--- src/rtl/axis_dm_cmd_splitter.sv ---
// Splits upstream DataMover commands into chunks that stay inside C_MAX_BTT-aligned windows and
// merges the chunk statuses into one upstream status. Optional: AXIS_DM_CMD_SPLITTER_TAG_CHECK_EN.
module axis_dm_cmd_splitter #(
  parameter int unsigned C_M_AXIS_CMD_DATA_WIDTH = 73,
  parameter int unsigned C_M_AXIS_STS_DATA_WIDTH = 8,
  parameter int unsigned C_MAX_BTT               = 4096
) (
  input  logic                               clk,
  input  logic                               rst_n,
  // Upstream command
  input  logic                               S_AXIS_CMD_TVALID,
  output logic                               S_AXIS_CMD_TREADY,
  input  logic [C_M_AXIS_CMD_DATA_WIDTH-1:0] S_AXIS_CMD_TDATA,
  // Merged status to upstream
  output logic                               M_AXIS_STS_TVALID,
  input  logic                               M_AXIS_STS_TREADY,
  output logic [C_M_AXIS_STS_DATA_WIDTH-1:0] M_AXIS_STS_TDATA,
  // Chunk command to DataMover
  output logic                               M_AXIS_CMD_TVALID,
  input  logic                               M_AXIS_CMD_TREADY,
  output logic [C_M_AXIS_CMD_DATA_WIDTH-1:0] M_AXIS_CMD_TDATA,
  // Chunk status from DataMover
  input  logic                               S_AXIS_STS_TVALID,
  output logic                               S_AXIS_STS_TREADY,
  input  logic [C_M_AXIS_STS_DATA_WIDTH-1:0] S_AXIS_STS_TDATA,
  output logic [31:0]                        debug
);

  localparam int unsigned OffW = $clog2(C_MAX_BTT);

  typedef enum logic [1:0] {
    StIdle   = 2'd0,
    StCmd    = 2'd1,
    StSts    = 2'd2,
    StReport = 2'd3
  } state_e;

  state_e      state_q;
  logic [31:0] addr_q;
  logic [22:0] rem_q;
  logic [3:0]  tag_q;
  logic        eof_q;
  logic        dre_req_q;
  logic [5:0]  dre_align_q;
  logic [2:0]  acc_q;
  logic        notok_q;
  logic [15:0] count_q;

  logic        s_cmd_ready_q;
  logic        m_cmd_valid_q;
  logic [72:0] m_cmd_data_q;
  logic        s_sts_ready_q;
  logic        m_sts_valid_q;
  logic [7:0]  m_sts_data_q;

  // Upstream command fields
  logic [3:0]  in_tag;
  logic [31:0] in_addr;
  logic        in_dre_req;
  logic        in_eof;
  logic [5:0]  in_dre_align;
  logic [22:0] in_btt;

  assign in_tag       = S_AXIS_CMD_TDATA[67:64];
  assign in_addr      = S_AXIS_CMD_TDATA[63:32];
  assign in_dre_req   = S_AXIS_CMD_TDATA[31];
  assign in_eof       = S_AXIS_CMD_TDATA[30];
  assign in_dre_align = S_AXIS_CMD_TDATA[29:24];
  assign in_btt       = S_AXIS_CMD_TDATA[22:0];

  logic unused_cmd_bits;
  assign unused_cmd_bits = ^{S_AXIS_CMD_TDATA[72:68], S_AXIS_CMD_TDATA[23]};

  // Room left in the current window; after the first chunk the address is aligned, so this
  // yields a full C_MAX_BTT for every later chunk.
  function automatic logic [22:0] chunk_len(input logic [31:0] addr, input logic [22:0] rem);
    logic [22:0] room;
    room = 23'(C_MAX_BTT) - 23'(addr[OffW-1:0]);
    return (rem < room) ? rem : room;
  endfunction

  function automatic logic [72:0] chunk_word(input logic [31:0] addr, input logic [22:0] rem,
                                             input logic [3:0] tag, input logic eof,
                                             input logic dre_req, input logic [5:0] dre_align);
    logic [22:0] len;
    len = chunk_len(addr, rem);
    return {5'b0, tag, addr, dre_req, eof && (rem == len), dre_align, 1'b0, len};
  endfunction

  // Status merge for the chunk status currently on S_AXIS_STS
  logic [2:0] sts_acc_d;
  logic       sts_notok_d;

  always_comb begin
    sts_acc_d   = acc_q | S_AXIS_STS_TDATA[6:4];
    sts_notok_d = notok_q | ~S_AXIS_STS_TDATA[7];
`ifdef AXIS_DM_CMD_SPLITTER_TAG_CHECK_EN
    if (S_AXIS_STS_TDATA[3:0] != tag_q) begin
      sts_acc_d[0] = 1'b1;
    end
`endif
  end

`ifndef AXIS_DM_CMD_SPLITTER_TAG_CHECK_EN
  logic unused_sts_tag;
  assign unused_sts_tag = ^S_AXIS_STS_TDATA[3:0];
`endif

  logic [22:0] cur_len;
  assign cur_len = m_cmd_data_q[22:0];

  always_ff @(posedge clk or negedge rst_n) begin
    if (!rst_n) begin
      state_q       <= StIdle;
      addr_q        <= '0;
      rem_q         <= '0;
      tag_q         <= '0;
      eof_q         <= 1'b0;
      dre_req_q     <= 1'b0;
      dre_align_q   <= '0;
      acc_q         <= '0;
      notok_q       <= 1'b0;
      count_q       <= '0;
      s_cmd_ready_q <= 1'b0;
      m_cmd_valid_q <= 1'b0;
      m_cmd_data_q  <= '0;
      s_sts_ready_q <= 1'b0;
      m_sts_valid_q <= 1'b0;
      m_sts_data_q  <= '0;
    end else begin
      unique case (state_q)
        StIdle: begin
          s_cmd_ready_q <= 1'b1;
          if (S_AXIS_CMD_TVALID && s_cmd_ready_q) begin
            s_cmd_ready_q <= 1'b0;
            addr_q        <= in_addr;
            rem_q         <= in_btt;
            tag_q         <= in_tag;
            eof_q         <= in_eof;
            dre_req_q     <= in_dre_req;
            dre_align_q   <= in_dre_align;
            acc_q         <= '0;
            notok_q       <= 1'b0;
            count_q       <= '0;
            if (in_btt != '0) begin
              state_q       <= StCmd;
              m_cmd_valid_q <= 1'b1;
              m_cmd_data_q  <= chunk_word(in_addr, in_btt, in_tag, in_eof, in_dre_req,
                                          in_dre_align);
            end else begin
              state_q       <= StReport;
              m_sts_valid_q <= 1'b1;
              m_sts_data_q  <= {4'b0001, in_tag};
            end
          end
        end
        StCmd: begin
          if (M_AXIS_CMD_TREADY && m_cmd_valid_q) begin
            m_cmd_valid_q <= 1'b0;
            s_sts_ready_q <= 1'b1;
            addr_q        <= addr_q + 32'(cur_len);
            rem_q         <= rem_q - cur_len;
            count_q       <= count_q + 16'd1;
            state_q       <= StSts;
          end
        end
        StSts: begin
          if (S_AXIS_STS_TVALID && s_sts_ready_q) begin
            s_sts_ready_q <= 1'b0;
            acc_q         <= sts_acc_d;
            notok_q       <= sts_notok_d;
            if (rem_q == '0) begin
              state_q       <= StReport;
              m_sts_valid_q <= 1'b1;
              m_sts_data_q  <= {~sts_notok_d && (sts_acc_d == '0), sts_acc_d, tag_q};
            end else begin
              state_q       <= StCmd;
              m_cmd_valid_q <= 1'b1;
              m_cmd_data_q  <= chunk_word(addr_q, rem_q, tag_q, eof_q, dre_req_q, dre_align_q);
            end
          end
        end
        StReport: begin
          if (M_AXIS_STS_TREADY && m_sts_valid_q) begin
            m_sts_valid_q <= 1'b0;
            s_cmd_ready_q <= 1'b1;
            state_q       <= StIdle;
          end
        end
        default: state_q <= StIdle;
      endcase
    end
  end

  assign S_AXIS_CMD_TREADY = s_cmd_ready_q;
  assign M_AXIS_CMD_TVALID = m_cmd_valid_q;
  assign M_AXIS_CMD_TDATA  = m_cmd_data_q;
  assign S_AXIS_STS_TREADY = s_sts_ready_q;
  assign M_AXIS_STS_TVALID = m_sts_valid_q;
  assign M_AXIS_STS_TDATA  = m_sts_data_q;
  assign debug             = {14'b0, state_q, count_q};

endmodule
--- config.mk ---
export PLATFORM = ihp-sg13g2
export DESIGN_NAME = axis_dm_cmd_splitter
export DESIGN_NICKNAME = d
export VERILOG_FILES = /design/src/rtl/axis_dm_cmd_splitter.sv
export SDC_FILE = /design/constraint.sdc
export NUM_CORES = 1
export LEC_CHECK = 0
export ABC_AREA = 1
export ABC_CLOCK_PERIOD_IN_PS = 3200
export BUFFER_PORTS_ARGS = -buffer_cell sg13g2_buf_2
export CAP_MARGIN = 20
export CORE_MARGIN = 20
export CORE_UTILIZATION = 35
export CTS_CLUSTER_SIZE = 7
export DETAILED_ROUTE_END_ITERATION = 16
export HOLD_SLACK_MARGIN = 0.02
export REMOVE_ABC_BUFFERS = 1
export SLEW_MARGIN = 0
export SYNTH_ARGS = -nofsm -noshare
export SYNTH_HDL_FRONTEND = slang
export SYNTH_SLANG_ARGS = --single-unit
--- constraint.sdc ---
create_clock -name clk -period 3.2 [get_ports clk]
set_input_delay 0.64 -clock clk [delete_from_list [all_inputs] [get_ports clk]]
set_output_delay 0.64 -clock clk [all_outputs]
set_load 0.1 [all_outputs]
* Yosys cells after proc, flatten, opt, wreduce, memory -nomap -nowiden *
Cells that the tools add are included.

storage, ports and cells
  flip-flop bits (word level) = 174

operators by class
  $lt $le $gt $ge = 2
  bitwise logic cells = 4
  reductions and logical operators = 27
  mux-type cells = 52
  add/subtract/negate cells = 5
  equal/unequal tests = 13

operators with widths
  kind                                                number
  2-to-1 mux 73 bit                                   4
  case mux 73 bit (2 select lines)                    1
  2-to-1 mux 23 bit                                   4
  2-to-1 mux 32 bit                                   2
  case mux 32 bit (2 select lines)                    1
  == test 23 bit                                      2
  less-than comparator 23 bit                         2
  case mux 23 bit (2 select lines)                    1
  adder 32 x 23 -> 32 bit                             1
  2-to-1 mux 16 bit                                   2
  2-to-1 mux 8 bit                                    4
  case mux 16 bit (2 select lines)                    1
  subtractor 13 x 12 -> 14 bit, first input constant  2
  zero test 23 bit                                    1
  nonzero test 23 bit                                 1
  subtractor 23 bit                                   1
  adder 16 x 1 -> 16 bit, second input constant       1
  2-to-1 mux 1 bit                                    16
  != test 2 bit, second input constant                8
  case mux 8 bit (2 select lines)                     1
  2-to-1 mux 2 bit                                    6
  AND reduction 6 bit                                 2
  AND reduction 5 bit                                 2
  AND reduction 3 bit                                 3
  other kinds (17)                                    34

* Logic depth before layout (Yosys ltp) *
Gate-level depths: netlist of run 1.

  depth in word-level cells = 8
  depth in mapped cells = 28

* Least setup slack after synthesis of run 1 *
Ideal clock, no wire load.

  path kind = input port to flip-flop
  from = input port S_AXIS_CMD_TDATA[32]
  to = register m_cmd_data_q[10], in the netlist M_AXIS_CMD_TDATA[10]
  cell stages on the path = 28
  data required time = 3079 ps
  library setup time = 121 ps
  path slack = 722 ps
  data arrival time = 2357 ps
  path through = buf_8 -> nor2_1 -> nand2_1 -> nor2_2 -> inv_1 -> nor3_2 -> nand2_2 -> nor2_2 -> inv_1 -> nor2_2 -> inv_1 -> nor2_2 -> inv_1 -> nor2_2 -> xnor2_1 -> inv_1 -> nor2_1 -> nor2_1 -> nand2_1 -> nand2_1 -> nand2_2 -> nand3_1 -> buf_2 -> buf_4 -> a21oi_1 -> nand2_1 -> nand2_1 -> nand2_1

between the ends
  longest elaborated chain between the ends = 6

RTL lines
  what                                RTL line  text
  start, declared                     13        input logic [C_M_AXIS_CMD_DATA_WIDTH-1:0] S_AXIS_CMD_TDATA,
  subtractor 13 x 12 -> 14 bit *      78        room = 23'(C_MAX_BTT) - 23'(addr[OffW-1:0]);
  less-than comparator 23 bit         79        return (rem < room) ? rem : room;
  2-to-1 mux 23 bit *                 79
  2-to-1 mux 73 bit *                 145       if (in_btt != '0) begin
  2-to-1 mux 73 bit *                 134       if (S_AXIS_CMD_TVALID && s_cmd_ready_q) begin
  case mux 73 bit (2 select lines) *  131       unique case (state_q)
  end signal, assigned                148       m_cmd_data_q <= chunk_word(in_addr, in_btt, in_tag, in_eof, in_dre_req,
  end signal, assigned                179       m_cmd_data_q <= chunk_word(addr_q, rem_q, tag_q, eof_q, dre_req_q, dre_align_q);
  end, declared                       51        logic [72:0] m_cmd_data_q;

Mark *: on every way between the ends. The rest lies on a longest branch, timed or not. The select of a mux whose other input is x is not followed.
A chain may end at the register's enable or synchronous reset.

* Worst setup path after layout of run 1 *
  from = register addr_q[0]
  to = register addr_q[25]

between the ends
  longest elaborated chain between the ends = 3

RTL lines
  what                              RTL line  text
  start, declared                   39        logic [31:0] addr_q;
  start signal, assigned            136       addr_q <= in_addr;
  start signal, assigned            161       addr_q <= addr_q + 32'(cur_len);
  adder 32 x 23 -> 32 bit           161
  2-to-1 mux 32 bit                 158       if (M_AXIS_CMD_TREADY && m_cmd_valid_q) begin
  case mux 32 bit (2 select lines)  131

No other way between the ends. The select of a mux whose other input is x is not followed.

==> results of run 1 <==
-- worst paths after layout --
path                            slack (ps)              endpoint       start  cells past startpoint
worst min-delay path                   290            addr_q[17]  addr_q[17]                      2
max in group asynchronous             1880  M_AXIS_CMD_TDATA[31]       rst_n                      4
worst max-delay path                   460            addr_q[25]   addr_q[0]                     22
worst min register to register         290            addr_q[17]  addr_q[17]                      2
min in group asynchronous              740             addr_q[0]       rst_n                      2
worst max register to register         460            addr_q[25]   addr_q[0]                     22
-- cell families (layout without fill, tap and decap cells) --
kind of cell    Yosys count  in the layout
compound gates          317            317
xor+xnor                 37             37
buf+inv                 283            516
flops                   158            158
mux                       8              8
other cells               1             30
simple gates            673            673
-- placed cells by master, fill, tap and decap left out, types with 17 or more instances in the layout --
master / instances
nand2_1: 299
inv_1: 179
buf_2: 167
dfrbpq_1: 158
nor2_1: 158
a21oi_1: 155
o21ai_1: 137
buf_1: 116
nand3_1: 70
nand2b_1: 47
buf_8: 33
tielo: 30
xnor2_1: 28
nor3_1: 25
a22oi_1: 17
-- sequential cells by signal, summed over array words and instances (netlist names), 3 cells and up --
register / count
tag_q: 4
M_AXIS_CMD_TDATA: 57
addr_q: 32
dre_align_q: 6
rem_q: 23
M_AXIS_STS_TDATA: 8
acc_q: 3
count_q: 16
-- cell type report --
type                    instances  area [sq um]  area share [%]
multi-input cells            1035          9050            41.3
flip-flops and latches        158          7740            35.4
repair buffers                283          2360            10.8
tie cells                      30           218           0.995
inverters                     182          1010            4.62
clock inverters                 2          10.9          0.0497
clock buffers                  49          1500            6.87
-- where the power goes --
group	internal, mW	switching [mW]
Combinational	1.58	4.17
Sequential	3.98	0.468
Clock	1.48	0.709
-- synthesized netlist by cell type (2+ instances only) --
cell type / count
nand2_1: 299
nor3_2: 4
buf_8: 8
mux2_1: 8
inv_4: 3
buf_1: 82
nand2_2: 11
inv_1: 177
nand4_1: 16
inv_2: 2
nor2_1: 158
nand2b_1: 47
nand3_1: 70
nand3b_1: 5
a22oi_1: 17
a21oi_1: 155
nor2_2: 9
nor2b_1: 9
buf_2: 7
nor4_1: 15
and3_1: 3
xnor2_1: 28
buf_4: 3
o21ai_1: 137
dfrbpq_1: 158
xor2_1: 9
a21o_1: 6
nor3_1: 25
-- per-stage QoR --
step / setup WS [ps] / setup TNS (ps)
after floorplan: -3080 / -303200
after global placement: 180 / 0
after detailed placement: 175 / 0
after CTS: 450 / 0
after global routing: 98.6 / 0
final: 456 / 0
-- worst max-delay path, stage by stage (launching register included) --
cell and delay (ps):
dfrbpq_1 270, nand2_2 90, inv_4 40, a21oi_2 80, nand2_2 50, nand3_1 130
nand2_2 70, nand3_1 120, nand2_2 70, nand3_1 130, nand2_2 60, nand3_1 120
nand2_2 70, nand3_1 140, nand2_2 70, nand4_1 250, nor3_2 290, buf_1 230
nand2_1 110, nand2_1 50, nand3_1 70, nand2b_1 50, o21ai_1 40
-- per-layer routing --
| layer | wire, um | part of all wire (%) | global-route usage (%) |
|---|---|---|---|
| Metal4 | 1320 | 2.9 | 0.159 |
| Metal5 | 35 | 0.076 | 0 |
| Metal2 | 24200 | 53 | 20.2 |
| Metal3 | 20400 | 44 | 13.3 |
==> impl_metrics.csv, run 1 <==
group,metric,value,unit
final_layout,antenna_cells,0,
run,drv_cap,0,
global_routing,grt_max_degree,17,
routing,vias,10200,
pwr,power_per_cell_area,566,nW/um^2
pwr,p_leak,2000,nW
floorplan,die_h,271,um
clock_network,htreeDepth,5,
worst_setup_path,cp.required,3450,ps
logic_synthesis,synth.avg_cell_area,12.7,sq um
routing,via_per_inst,5.85,
worst_setup_path,critPathArrivalTime,2990,ps
clock_network,cts_tree,"built",
logic_synthesis,ys_seq_area_share,41.3,%
logic_synthesis,synthTopCellsByArea,"dfrbpq_1 (41%), nand2_1 (12%), a21oi_1 (7.5%)",
place,post_dp_cell_area,20400,sq um
clock_network,cts_hold_buf,0,
place,portBuffers,163,
clock_network,cts.repair.resized,0,
logic_synthesis,synth_top_area_share,41.3,%
logic_synthesis,yosys.area.top_type,"dfrbpq_1",
place,gp_routability_congestion,0.517,
timing,slew_violations,0,
status,violations,"fanout limit",
final_layout,finalInstanceArea,21900,sq um
final_layout,drive_above_1_share,14.1,%
worst_setup_path,crit_type,"reg -> reg",
timing,setup_violations,0,
clock_network,clock_latency,380,ps
timing,tightest_slew,363,ps
routing,drc_errors,0,
hold_path,hold_class,"reg -> reg",
global_routing,grt.overflow.total,0,
logic_synthesis,synth_cells,1477,
timing,fanout_violations,1,
timing,post-route-period-util,85.7,%
final_layout,postLayoutCoreUtil,41.8,%
global_routing,grt_pass1_wl,70800,um
status,status,"complete, but fails checks",
global_routing,grt_pass1_vias,10400,
floorplan,start_util,35.8,%
clock_network,clockBufferDepth,3,
place,dp_cells,1688,
timing,relSlewSlack,85.5,%
routing,wl_per_cell,26.4,um
logic_synthesis,ys_ff_latch,158,
final_layout,num-fill-cells,3378,
floorplan,std_cell_rows,60,
floorplan,core,52400,sq um
clock_network,cts_setup_buffers,0,
logic_synthesis,synthMuxAreaShare,0.774,%
clock_network,cts_buffers,49,
logic_synthesis,ys_types,34,
place,hpwl,36900,um
routing,firstDrtPassIters,4,
logic_synthesis,synth_compound_area_share,15.7,%
clock_network,clkSinkCount,158,
pwr,fin_total_pwr,12.4,mW
clock_network,clk_pin_slew,30,ps
global_routing,antenna_found_initial,0,
logic_synthesis,synth_comb_area_leader,"simple AND/OR/NAND/NOR gates",
floorplan,taps,0,
worst_setup_path,start_kind,"flop",
final_layout,fin_cells,1739,
floorplan,die_x,271,um
pwr,ir_worst_vdd,11000,uV
final_layout,area_delta_synth_final,16.8,%
timing,hold_viol,0,
worst_setup_path,endpoint_kind,"flop",
timing,fin_skew,15.3,ps
global_routing,grt_use_total,8.22,%
worst_setup_path,worstPathMaxFanout,8,
clock_network,clock_tree.root_cell,"buf_8",
routing,antenna_left,0,
timing,whs,293,ps
timing,period_minus_slack,2740,ps
routing,drt_iter0_markers,549,
timing,max_clock_freq,364,MHz
logic_synthesis,synth-warning-count,1,
logic_synthesis,synth_area,18700,sq um
logic_synthesis,ys.flop_type,"dfrbpq_1",
routing,drt-total-wl,46000,um
floorplan,ios,204,
timing,rsz0062_at_grt,"false",
logic_synthesis,synthSimpleGateAreaFrac,29.0,%
final_layout,fin_nets,1826,
floorplan,dieArea,73700,sq um
logic_synthesis,synth-xor-area-share,2.87,%
(Power assumes the default switching activity.)
==> inputs of run 2 (changes only) <==
- ABC_CLOCK_PERIOD_IN_PS: 3200 -> default
- BUFFER_PORTS_ARGS: -buffer_cell sg13g2_buf_2 -> -buffer_cell sg13g2_buf_1
- CORE_UTILIZATION: 35 -> 55
- PLACE_DENSITY: default -> 0.8
==> impl_metrics.csv, run 2 (synthesis gave the netlist of run 1 again) <==
group,metric,value,unit
final_layout,fin_cells,1740,
timing,max_clock_freq,375,MHz
hold_path,hold_depth,2,
timing,fanout_violations,1,
clock_network,clock_tree.root_cell,"buf_8",
floorplan,std_cell_rows,48,
global_routing,grt_use_total,11.3,%
routing,drc_errors,0,
final_layout,postLayoutCoreUtil,64.6,%
global_routing,grt_pass1_wl,68000,um
final_layout,area_delta_synth_final,15.3,%
routing,route.metal3.wl,19200,um
hold_path,hold_class,"reg -> reg",
timing,hold_viol,0,
final_layout,mostFrequentLayoutCell,"nand2_1",
worst_setup_path,crit_slowest_cell,"dfrbpq_1",
floorplan,die_h,225,um
timing,setup_violations,0,
routing,drt-metal2-wl,22500,um
clock_network,clk_pin_slew,30,ps
timing,fin_skew,7.50,ps
worst_setup_path,crit_type,"reg -> reg",
clock_network,cts_buffers,49,
clock_network,cts_hold_buf,0,
clock_network,cts_tree,"built",
global_routing,grt_pass1_vias,10200,
routing,wl_metal4,1750,um
floorplan,dieArea,50400,sq um
floorplan,ios,204,
place,dp_cells,1689,
final_layout,final_cell_mix,"nand2_1 (299), buf_1 (279), inv_1 (179)",
routing,vias,10500,
worst_setup_path,reg2reg_depth,21,
clock_network,cts.repair.resized,0,
timing,rsz0062_at_grt,"false",
global_routing,grt.overflow.total,0,
worst_setup_path,endpoint_kind,"flop",
timing,relSlewSlack,80.9,%
timing,tightest_slew,478,ps
final_layout,largest_reg_flops,57,
pwr,fin_total_pwr,12.3,mW
final_layout,drive_above_1_share,4.83,%
routing,antenna_left,0,
timing,slew_violations,0,
routing,firstDrtPassIters,4,
floorplan,core,33400,sq um
hold_path,hold_end,"M_AXIS_CMD_TDATA[33]",
final_layout,fin_nets,1827,
worst_setup_path,r2r-start,"addr_q[0]",
worst_setup_path,start_kind,"flop",
clock_network,clock_latency,370,ps
final_layout,finalInstanceArea,21600,sq um
timing,post-route-period-util,83.4,%
pwr,ir_worst_vdd,8320,uV
worst_setup_path,rrSetupSlack,530,ps
clock_network,htreeDepth,5,
worst_setup_path,cp.required,3450,ps
status,status,"complete, but fails checks",
routing,drt-total-wl,43500,um
worst_setup_path,max_stage_delay,250,ps
run,drv_cap,0,
pwr,p_leak,843,nW
place,hpwl,34700,um
clock_network,cts_setup_buffers,0,
floorplan,die_x,225,um
floorplan,start_util,56.0,%
hold_path,worstHoldStart,"M_AXIS_CMD_TDATA[33]",
worst_setup_path,reg2reg_to,"M_AXIS_CMD_TDATA[3]",
worst_setup_path,critPathArrivalTime,2920,ps
status,violations,"fanout limit",
worst_setup_path,worstPathMaxFanout,7,
final_layout,antenna_cells,0,
pwr,power_per_cell_area,567,nW/um^2
global_routing,antenna_found_initial,0,
floorplan,taps,0,
place,post_dp_cell_area,20100,sq um
global_routing,grt_max_degree,17,
clock_network,clockBufferDepth,3,
worst_setup_path,crit_chain,"nor2_2 > nand3_1 > nor3_2 > nand2_1 > nor2_1 > inv_1 > nor2_1 > inv_1 > nor2_2 > inv_1 > nor2_2 > xnor2_1 > nor2_1 > o21ai_1 > nand2_2 > inv_2 > buf_1 > a21oi_1 > a21oi_1 > nand2_1 > nand2_1",
place,gp_routability_congestion,0.551,
routing,via_per_inst,6.01,
clock_network,clkSinkCount,158,
timing,period_minus_slack,2670,ps
routing,wl_per_cell,25.0,um
routing,drt_iter0_markers,557,
place,portBuffers,163,
-- run 2: changes by cell type in the layout (fill, tap and decap cells not counted) --
cell	delta
buf_8	+1
buf_1	+163
buf_2	-163
-- run 2: report_power, final --
part	switching (mW)	total, mW	internal, mW
clock network	0.684	2.17	1.48
logic	4.17	5.64	1.48
registers	0.466	4.45	3.98
-- run 2: stage by stage --
step | hold WS (ps) | worst slack (ps) | setup TNS [ps]
2_1_floorplan | 268 | -3080 | -303200
6_report | 298 | 533 | 0
3_5_place_dp | 289 | 196 | 0
4_1_cts | 297 | 558 | 0
5_1_grt | 315 | 202 | 0
3_3_place_gp | 278 | 208 | 0
-- run 2: final cells by class --
cell class,count,area (sq um)
clock buffer,49,1500
clock inverter,2,10.9
fill,1825,11800
inverter,182,1010
multi-input combinational,1035,9050
sequential,158,7740
tie,30,218
timing repair buffer,284,2080
-- run 2: worst max path at each step --
stage	startpoint	endpoint	slack [ps]	depth (start not counted)
after floorplan	state_q[1]	rem_q[0]	-3080	12
after global placement	S_AXIS_CMD_TDATA[33]	M_AXIS_CMD_TDATA[10]	210	28
after detailed placement	S_AXIS_CMD_TDATA[33]	M_AXIS_CMD_TDATA[10]	200	28
after CTS	addr_q[0]	addr_q[28]	560	22
after global routing	addr_q[0]	addr_q[30]	200	20
final	addr_q[0]	M_AXIS_CMD_TDATA[3]	530	21
-- run 2: per-layer routing --
metal	part of all wire, %	vias up	GRT usage (%)
Metal1	-	5345	-
Metal2	52	4737	28.7
Metal3	44	363	17.7
Metal5	0.22	-	0
Metal4	4.0	10	0.0692
-- run 2: worst max-delay path, delay by kind of cell (launching register included) --
kind	cells	cell delay [ps]
compound gates	3	340
xor+xnor	1	160
buf+inv	5	480
flops	1	250
simple gates	12	1330
==> inputs of run 3 (changes only) <==
- CORE_UTILIZATION: 55 -> 52
- PLACE_DENSITY: 0.8 -> 0.79
- clock period: 3.2 -> 2.25 ns (I/O delays scaled with it)
==> impl_metrics.csv, run 3 (synthesis gave the netlist of run 1 again) <==
group,metric,value,unit
status,status,"complete, but fails checks",
status,violations,"fanout limit",
worst_setup_path,critPathArrivalTime,2480,ps
timing,post-route-period-util,99.3,%
timing,fanout_violations,1,
final_layout,largest_reg_flops,57,
place,portBuffers,163,
worst_setup_path,rrSetupSlack,20,ps
floorplan,dieArea,52800,sq um
routing,antenna_left,0,
routing,drt-metal2-wl,24000,um
routing,drc_errors,0,
place,hpwl,36600,um
run,drv_cap,0,
place,post_dp_cell_area,21400,sq um
routing,drt-total-wl,46700,um
floorplan,ios,204,
global_routing,grt_max_degree,17,
floorplan,start_util,53.4,%
worst_setup_path,endpoint_kind,"flop",
routing,vias,11200,
timing,max_clock_freq,448,MHz
floorplan,die_x,230,um
global_routing,grt_pass1_wl,71500,um
final_layout,final_cell_mix,"buf_1 (397), nand2_1 (280), inv_1 (175)",
timing,tns,0,ps
clock_network,clock_tree.root_cell,"buf_8",
final_layout,mostFrequentLayoutCell,"buf_1",
final_layout,finalInstanceArea,23500,sq um
worst_setup_path,crit_type,"reg -> reg",
timing,period_minus_slack,2230,ps
routing,firstDrtPassIters,5,
worst_setup_path,worstPathMaxFanout,5,
timing,rsz0062_at_grt,"true",
clock_network,cts_buffers,49,
routing,top_layer_used,"Metal5",
final_layout,antenna_cells,0,
global_routing,grt_use_total,11.5,%
final_layout,drive_above_1_share,9.95,%
floorplan,die_h,230,um
floorplan,core,35100,sq um
routing,wl_metal4,2140,um
routing,drt_iter0_markers,720,
final_layout,fin_cells,1909,
hold_path,hold_class,"in -> reg",
clock_network,clock_latency,380,ps
pwr,p_leak,860,nW
final_layout,fin_nets,1996,
clock_network,htreeDepth,5,
timing,hold_viol,0,
worst_setup_path,cp.required,2500,ps
routing,wl_per_cell,24.5,um
place,dp_cells,1811,
final_layout,area_delta_synth_final,25.3,%
timing,fin_skew,9.37,ps
place,gp_routability_congestion,0.527,
worst_setup_path,start_kind,"flop",
global_routing,antenna_found_initial,0,
floorplan,taps,0,
clock_network,clk_pin_slew,30,ps
clock_network,clockBufferDepth,3,
clock_network,clkSinkCount,158,
clock_network,cts_hold_buf,0,
pwr,ir_worst_vdd,14400,uV
global_routing,grt.overflow.total,0,
timing,slew_violations,0,
routing,route.metal3.wl,20500,um
floorplan,std_cell_rows,49,
timing,relSlewSlack,81.1,%
clock_network,cts_tree,"built",
worst_setup_path,r2r-start,"M_AXIS_CMD_TDATA[0]",
timing,tightest_slew,473,ps
worst_setup_path,cp-startpoint,"M_AXIS_CMD_TDATA[0]",
timing,setup_violations,0,
routing,via_per_inst,5.88,
hold_path,worstHoldStart,"S_AXIS_CMD_TDATA[26]",
pwr,power_per_cell_area,790,nW/um^2
global_routing,grt_pass1_vias,11000,
==> run 3: cell types whose count changed in the layout (fill, tap and decap cells not counted), sizes merged <==
cell / delta
buf: +169
==> run 3: final timing paths <==
kind	to	depth (start not counted)
min in group asynchronous	M_AXIS_CMD_TDATA[52]	1
worst min register to register	addr_q[17]	2
worst max-delay path	addr_q[25]	23
worst max register to register	addr_q[25]	23
max in group asynchronous	S_AXIS_STS_TREADY	4
worst min-delay path	dre_align_q[2]	3
==> run 3: timing repair <==
item / in CTS / in global routing
gates resized for setup: 10 / 54
setup buffers: 10 / 38
endpoints found under the setup margin: 29 / 87
endpoints found under the hold margin: 0 / 0
pin swaps: 7 / 34
==> run 3: per-layer routing <==
metal | vias up | global-route usage (%)
Metal1 | 5709 | -
Metal2 | 5138 | 28.7
Metal3 | 376 | 18.2
Metal4 | 5 | 0.234
Metal5 | - | 0
==> run 3: critical path, stage by stage (launching register included) <==
cell and delay (ps):
dfrbpq_2 200, nand2_2 70, inv_4 40, a21oi_2 70
nand2_2 70, nand3_1 110, nand2_2 60, nand3_1 110
nand2_2 50, nand3_1 140, nand2_2 60, nand3_1 110
nand2_2 60, nand3_1 130, nand2_2 50, nand4_1 90
buf_4 110, nor3_2 120, buf_2 150, nand2_2 70
nand2_2 40, nand3_1 60, nand2b_1 60, o21ai_1 70
==> run 3: final cells by class <==
cell class                 count  area, sq um
multi-input combinational   1035         9240
inverter                     182         1020
clock buffer                  49         1500
fill                        1859        11600
tie                           30          218
sequential                   158         7750
clock inverter                 2         10.9
timing repair buffer         453         3740
==> run 3: metrics by stage <==
stage	hold slack, ps	setup slack, ps	power (mW)	util, %
2_1_floorplan	268	-4030	12.4	-
3_3_place_gp	280	-214	14.7	60.9
3_5_place_dp	285	-310	15.0	60.9
4_1_cts	220	0.403	18.2	65.5
5_1_grt	227	-227	19.6	66.9
6_report	249	15.4	18.6	66.9
==> run 3: power by group <==
group / switching [mW] / total, mW / internal (mW)
Combinational: 6.34 / 9.13 / 2.79
Sequential: 0.649 / 6.32 / 5.67
Clock: 0.999 / 3.11 / 2.11
